## src/rtl/icache_fetch.sv

```systemverilog
// Direct-mapped read-only instruction cache that stalls the PC on a miss and fills a 4-word line.
// Optional hit/miss counters are enabled with ICACHE_STATS_EN.
module icache_fetch #(
   parameter int LINES = 16,
   parameter int IDX_W = 4
) (
   input  logic        clk_i,
   input  logic        rst_i,
   input  logic        req_i,
   input  logic [31:0] pc_i,
   input  logic        flush_i,
   output logic [31:0] instr_o,
   output logic        instr_valid_o,
   output logic        pc_write_o,
   output logic        mem_req_o,
   output logic [31:0] mem_addr_o,
   input  logic        mem_ack_i,
   input  logic [31:0] mem_data_i
`ifdef ICACHE_STATS_EN
   ,
   output logic [31:0] hit_cnt_o,
   output logic [31:0] miss_cnt_o
`endif
);

   localparam int TAG_W = 28 - IDX_W;

   typedef enum logic [1:0] {IDLE, FILL, DONE} state_t;

   state_t            r_state;
   logic [1:0]        r_cnt;
   logic              r_abort;
   logic [27:0]       r_base;
   logic [LINES-1:0]  r_valid;
   logic [TAG_W-1:0]  r_tag  [LINES];
   logic [31:0]       r_data [LINES][4];

   logic [IDX_W-1:0]  w_idx;
   logic [TAG_W-1:0]  w_tag;
   logic [1:0]        w_off;
   logic [IDX_W-1:0]  w_fidx;
   logic              w_hit;
   logic              w_lookup;
   logic              w_hit_ok;
   logic              w_miss;
   logic              w_wr;
   logic              w_last;

   assign w_idx    = pc_i[IDX_W+3:4];
   assign w_tag    = pc_i[31:IDX_W+4];
   assign w_off    = pc_i[3:2];
   assign w_fidx   = r_base[IDX_W-1:0];
   assign w_hit    = r_valid[w_idx] && (r_tag[w_idx] == w_tag);
   assign w_lookup = (r_state == IDLE) && req_i;
   assign w_hit_ok = w_lookup && w_hit && !flush_i;
   assign w_miss   = w_lookup && !w_hit && !flush_i;
   assign w_wr     = (r_state == FILL) && mem_ack_i;
   assign w_last   = w_wr && (r_cnt == 2'd3);

   // A flush with a pending fetch wins over the hit so the lookup is retried as a miss.
   assign instr_valid_o = w_hit_ok;
   assign instr_o       = w_hit_ok ? r_data[w_idx][w_off] : 32'h0;
   assign pc_write_o    = (r_state == IDLE) && !(req_i && (!w_hit || flush_i));

   always_ff @(posedge clk_i or posedge rst_i) begin
      if (rst_i) begin
         r_state    <= IDLE;
         r_cnt      <= 2'd0;
         r_abort    <= 1'b0;
         r_valid    <= '0;
         mem_req_o  <= 1'b0;
         mem_addr_o <= 32'h0;
`ifdef ICACHE_STATS_EN
         hit_cnt_o  <= 32'h0;
         miss_cnt_o <= 32'h0;
`endif
      end else begin
`ifdef ICACHE_STATS_EN
         if (w_hit_ok) hit_cnt_o <= hit_cnt_o + 32'd1;
         if (w_miss)   miss_cnt_o <= miss_cnt_o + 32'd1;
`endif
         case (r_state)
            IDLE: begin
               if (flush_i) begin
                  r_valid <= '0;
               end else if (w_miss) begin
                  r_state    <= FILL;
                  r_cnt      <= 2'd0;
                  r_abort    <= 1'b0;
                  mem_req_o  <= 1'b1;
                  mem_addr_o <= pc_i & 32'hFFFF_FFF0;
               end
            end
            FILL: begin
               // An aborted fill still drains all four handshakes; only the valid bit is withheld.
               if (flush_i) r_abort <= 1'b1;
               if (mem_ack_i) begin
                  r_cnt      <= r_cnt + 2'd1;
                  mem_addr_o <= {r_base, r_cnt + 2'd1, 2'b00};
                  if (r_cnt == 2'd3) begin
                     mem_req_o <= 1'b0;
                     r_state   <= DONE;
                     if (r_abort || flush_i) r_valid <= '0;
                     else                    r_valid[w_fidx] <= 1'b1;
                  end
               end
            end
            DONE: begin
               r_state <= IDLE;
               if (flush_i) r_valid <= '0;
            end
            default: r_state <= IDLE;
         endcase
      end
   end

   always_ff @(posedge clk_i) begin
      if (w_miss) r_base <= pc_i[31:4];
      if (w_wr)   r_data[w_fidx][r_cnt] <= mem_data_i;
      if (w_last) r_tag[w_fidx] <= r_base[27:IDX_W];
   end

endmodule

```

## config.mk

```make
export PLATFORM = asap7
export DESIGN_NAME = icache_fetch
export DESIGN_NICKNAME = d
export VERILOG_FILES = /design/src/rtl/icache_fetch.sv
export SDC_FILE = /design/constraint.sdc
export NUM_CORES = 2
export LEC_CHECK = 0
export BUFFER_PORTS_ARGS = -buffer_cell BUFx2_ASAP7_75t_R
export CAP_MARGIN = 20
export CORE_MARGIN = 2.5
export CORE_UTILIZATION = 55
export CORNER = TC
export DETAILED_ROUTE_END_ITERATION = 8
export GPL_TIMING_DRIVEN = 0
export PLACE_DENSITY = 0.74
export SYNTH_ARGS = -nofsm -noshare
export SYNTH_HDL_FRONTEND = slang
export SYNTH_SLANG_ARGS = --single-unit
```

## constraint.sdc

```tcl
# times in ps, capacitances in fF
create_clock -name clk_i -period 2100 [get_ports clk_i]
set_input_delay 420 -clock clk_i [delete_from_list [all_inputs] [get_ports clk_i]]
set_output_delay 420 -clock clk_i [all_outputs]
set_load 10 [all_outputs]
```

==> impl_metrics.csv <==
group,metric,value,unit
worst_setup_path,rrSetupSlack,1454,ps
clock_network,cts_resized,0,
synthesis,synth.most_common_cell,"AO21x1",
placement,hpwl,64600,um
drt,wire_per_inst,6.09,um
synthesis,synth_cell_types,49,
drt,wl_m2,19600,um
final_layout,syn_to_final_growth,6.21,%
clock_network,clock_path_buffers,4,
floorplan,die_h,60.7,um
clock_network,cts_hold_buf,0,
power_and_ir_drop,leakage,1670,nW
clock_network,cts.sinks,2510,
final_layout,nets,13800,
global_routing,track_usage,27.1,%
global_routing,grt_max_degree,32,
synthesis,synth-seq-cells,2510,
timing,max_slew.worst_pin.slew,167,ps
clock_network,cts_setup_buffers,0,
synthesis,syn_area_per_cell,0.126,um2
timing,finalSetupTns,0,ps
clock_network,clock_latency,130,ps
final_layout,register_area,736,um2
clock_network,clkSlewWorstSetupHoldPaths,17,ps
timing,fin_worst_skew,14.3,ps
clock_network,cts_tree,"built",
timing,finalSetupViolCount,0,
global_routing,grt_pass1_wl,109000,um
floorplan,start_util,55.4,%
drt,drt-total-wl,88200,um
clock_network,cts_root_buffer,"BUFx16f",
drt,final_antenna_net_count,0,
clock_network,cts_made_buffers,143,
final_layout,final_area,1810,um2
drt,vias,158000,
global_routing,top_usage_layer,"M2",
final_layout,fillers,15800,
worst_setup_path,crit_fanout,10,
global_routing,grt_pass1_vias,120000,
timing,fin_crit,1590,ps
global_routing,globalRouteOverflowTotal,0,
placement,place_congestion,0.887,
synthesis,synth.top_cell.area_share,42.1,%
synthesis,netlist_area,1700,um2
synthesis,yosysWarnings,1,
synthesis,ys.flop_type,"DFFHQNx1",
job,drv_cap,0,
global_routing,use_m4,23.6,%
hold_path,min_path_cells,1,
floorplan,core_area,3080,um2
synthesis,seq_area_frac_synth,43.2,%
timing,hold_viol_final,0,
final_layout,multiInputGateArea,846,um2
floorplan,io_pins,136,
hold_path,hold_path_class,"reg2reg",
hold_path,holdPathEnd,"r_tag[11][19]$_DFFE_PP_",
drt,m3_wirelength,33900,um
drt,wl_m4,21400,um
power_and_ir_drop,ir_drop,1450,uV
synthesis,yosys.area.top_type,"DFFHQNx1",
worst_setup_path,r2r_cells,10,
worst_setup_path,rr_endpoint,"r_data[2][47]$_DFFE_PP_",
synthesis,synth.area.top_cells,"DFFHQNx1 42%, AO21x1 19%, NOR2x1 9.9%",
drt,drtPass1Iterations,8,
final_layout,drive_gt1_share,26.2,%
worst_setup_path,cp_data_required_time,1680,ps
worst_setup_path,worstPathArrival,1170,ps
worst_setup_path,reg2reg_from,"r_state[0]$_DFFE_PP0P_",
clock_network,htree_levels,4,
worst_setup_path,end_kind,"output port",
drt,drt_iter0_drc,6168,
global_routing,m2_usage,46.9,%
power_and_ir_drop,total_power,6.01,mW
worst_setup_path,critPathKind,"in2out",
timing,report.final.slew_viol_count,0,
synthesis,syn_inst,13500,
worst_setup_path,start_kind,"primary input",
final_layout,n_antenna_cell,0,
floorplan,dieArea,3680,um2
timing,rsz0062_at_grt,"no",
timing,period_share,75.7,%
placement,portBuffers,94,
floorplan,die_w,60.7,um
global_routing,grt_util_m3,45.3,%
floorplan,row_count,205,
status,status,"finished, final reports clean",
power_and_ir_drop,pwr_density_cell,3320,nW/um2
synthesis,synthArstFlopShare,1.99,%
timing,worst_slew_margin_rel,47.9,%
synthesis,synthTopCellsByCount,"3623 x AO21x1, 2460 x DFFHQNx1, 1932 x NOR2x1, 1358 x BUFx2, 944 x AND2x2",
placement,placed_area,1730,um2
drt,vias_per_cell,10.9,
drt,drc_errors,0,
timing,max_freq,0.629,GHz
hold_path,min_from,"r_tag[11][19]$_DFFE_PP_",
[where the power goes]
part,internal [mW],leakage (nW),switching (mW)
Combinational,0.933,999,0.957
Sequential,2.38,547,0.393
Clock,0.798,123,0.551
[flip-flops by register name, summed over array words and instances, names as in the netlist]
name,flops
mem_addr_o,29
mem_req_o,1
r_abort,1
r_base,28
r_cnt,1
r_data,2048
r_state,2
r_tag,384
r_valid,16
[cell families (layout without fill, tap and decap cells)]
logic type	after synthesis	after routing	synth area share (%)
xor gates and xnor gates	9	9	0.0856
buffers and inverters	1776	2122	7.08
AOI/OAI and AO/OA	4931	4931	27.6
other	2	52	0.00514
DFF	2510	2510	43.2
and+or+nand+nor	4257	4257	22.0
[how the worst max path moves through the flow]
stage | end | start | slack [ps] | cells after the start
6_report | instr_o[29] | pc_i[5] | 510 | 15
3_3_place_gp | instr_o[0] | pc_i[5] | 573 | 15
5_1_grt | instr_o[29] | pc_i[5] | 549 | 15
4_1_cts | instr_o[29] | pc_i[5] | 571 | 15
2_1_floorplan | pc_write_o | pc_i[5] | 816 | 14
3_5_place_dp | instr_o[29] | pc_i[5] | 572 | 15
[layout by cell type, fill, tap and decap left out, types with 14 or more instances in the layout]
master | Yosys | final
OAI21x1 | 58 | 58
OA211x2 | 495 | 495
INVx1 | 367 | 366
DFFASRHQNx1 | 50 | 50
BUFx24 | 0 | 138
NAND2x1 | 556 | 556
NAND3x1 | 14 | 14
AO221x1 | 48 | 48
TIEHIx1 | 1 | 50
AOI211x1 | 30 | 30
AOI21x1 | 357 | 357
BUFx10 | 0 | 24
INVx3 | 1 | 14
DFFHQNx1 | 2460 | 2460
NOR2x1 | 1932 | 1932
AO33x2 | 16 | 16
AND2x2 | 944 | 944
OR2x2 | 133 | 133
BUFx2 | 1358 | 1468
AND3x1 | 500 | 500
BUFx3 | 30 | 31
AO21x1 | 3623 | 3623
OR3x1 | 148 | 148
OA21x2 | 269 | 269
BUFx16f | 0 | 18
BUFx4f | 7 | 31
[worst max-delay path, stage by stage]
cell	delay [ps]
BUFx6f	19
BUFx4f	33
BUFx3	39
BUFx2	53
BUFx2	80
BUFx3	61
BUFx2	58
BUFx2	66
BUFx2	70
AO21x1	39
OAI21x1	19
OA21x2	35
AO21x1	24
OA211x2	42
BUFx2	43
[stage by stage]
step	std cells	utilization (%)	worst slack (ps)	hold WS, ps
3_5_place_dp	14200	56.3	572	52.5
4_1_cts	14500	58.8	571	52.6
2_1_floorplan	13500	-	816	50.6
5_1_grt	14500	58.8	549	53.0
3_3_place_gp	14200	56.3	573	51.9
6_report	14500	58.8	510	52.3
[metal layers]
metal / share of wire (%) / up-vias
M6: 2.9 / 150
M4: 24 / 6725
M7: 0.22 / -
M2: 22 / 80200
M5: 12 / 1719
M3: 38 / 23500
M1: - / 45700
[layout make-up]
class,count,share of cell area (%)
multi-input cells,9197,46.8
inverters,371,0.906
clock inverters,31,0.205
repair buffers,95,0.396
tie cells,52,0.126
well taps,617,0.994
clock buffers,220,4.13
plain buffers,1405,5.76
flip-flops and latches,2510,40.7
Power figures use the tool's default switching activity.
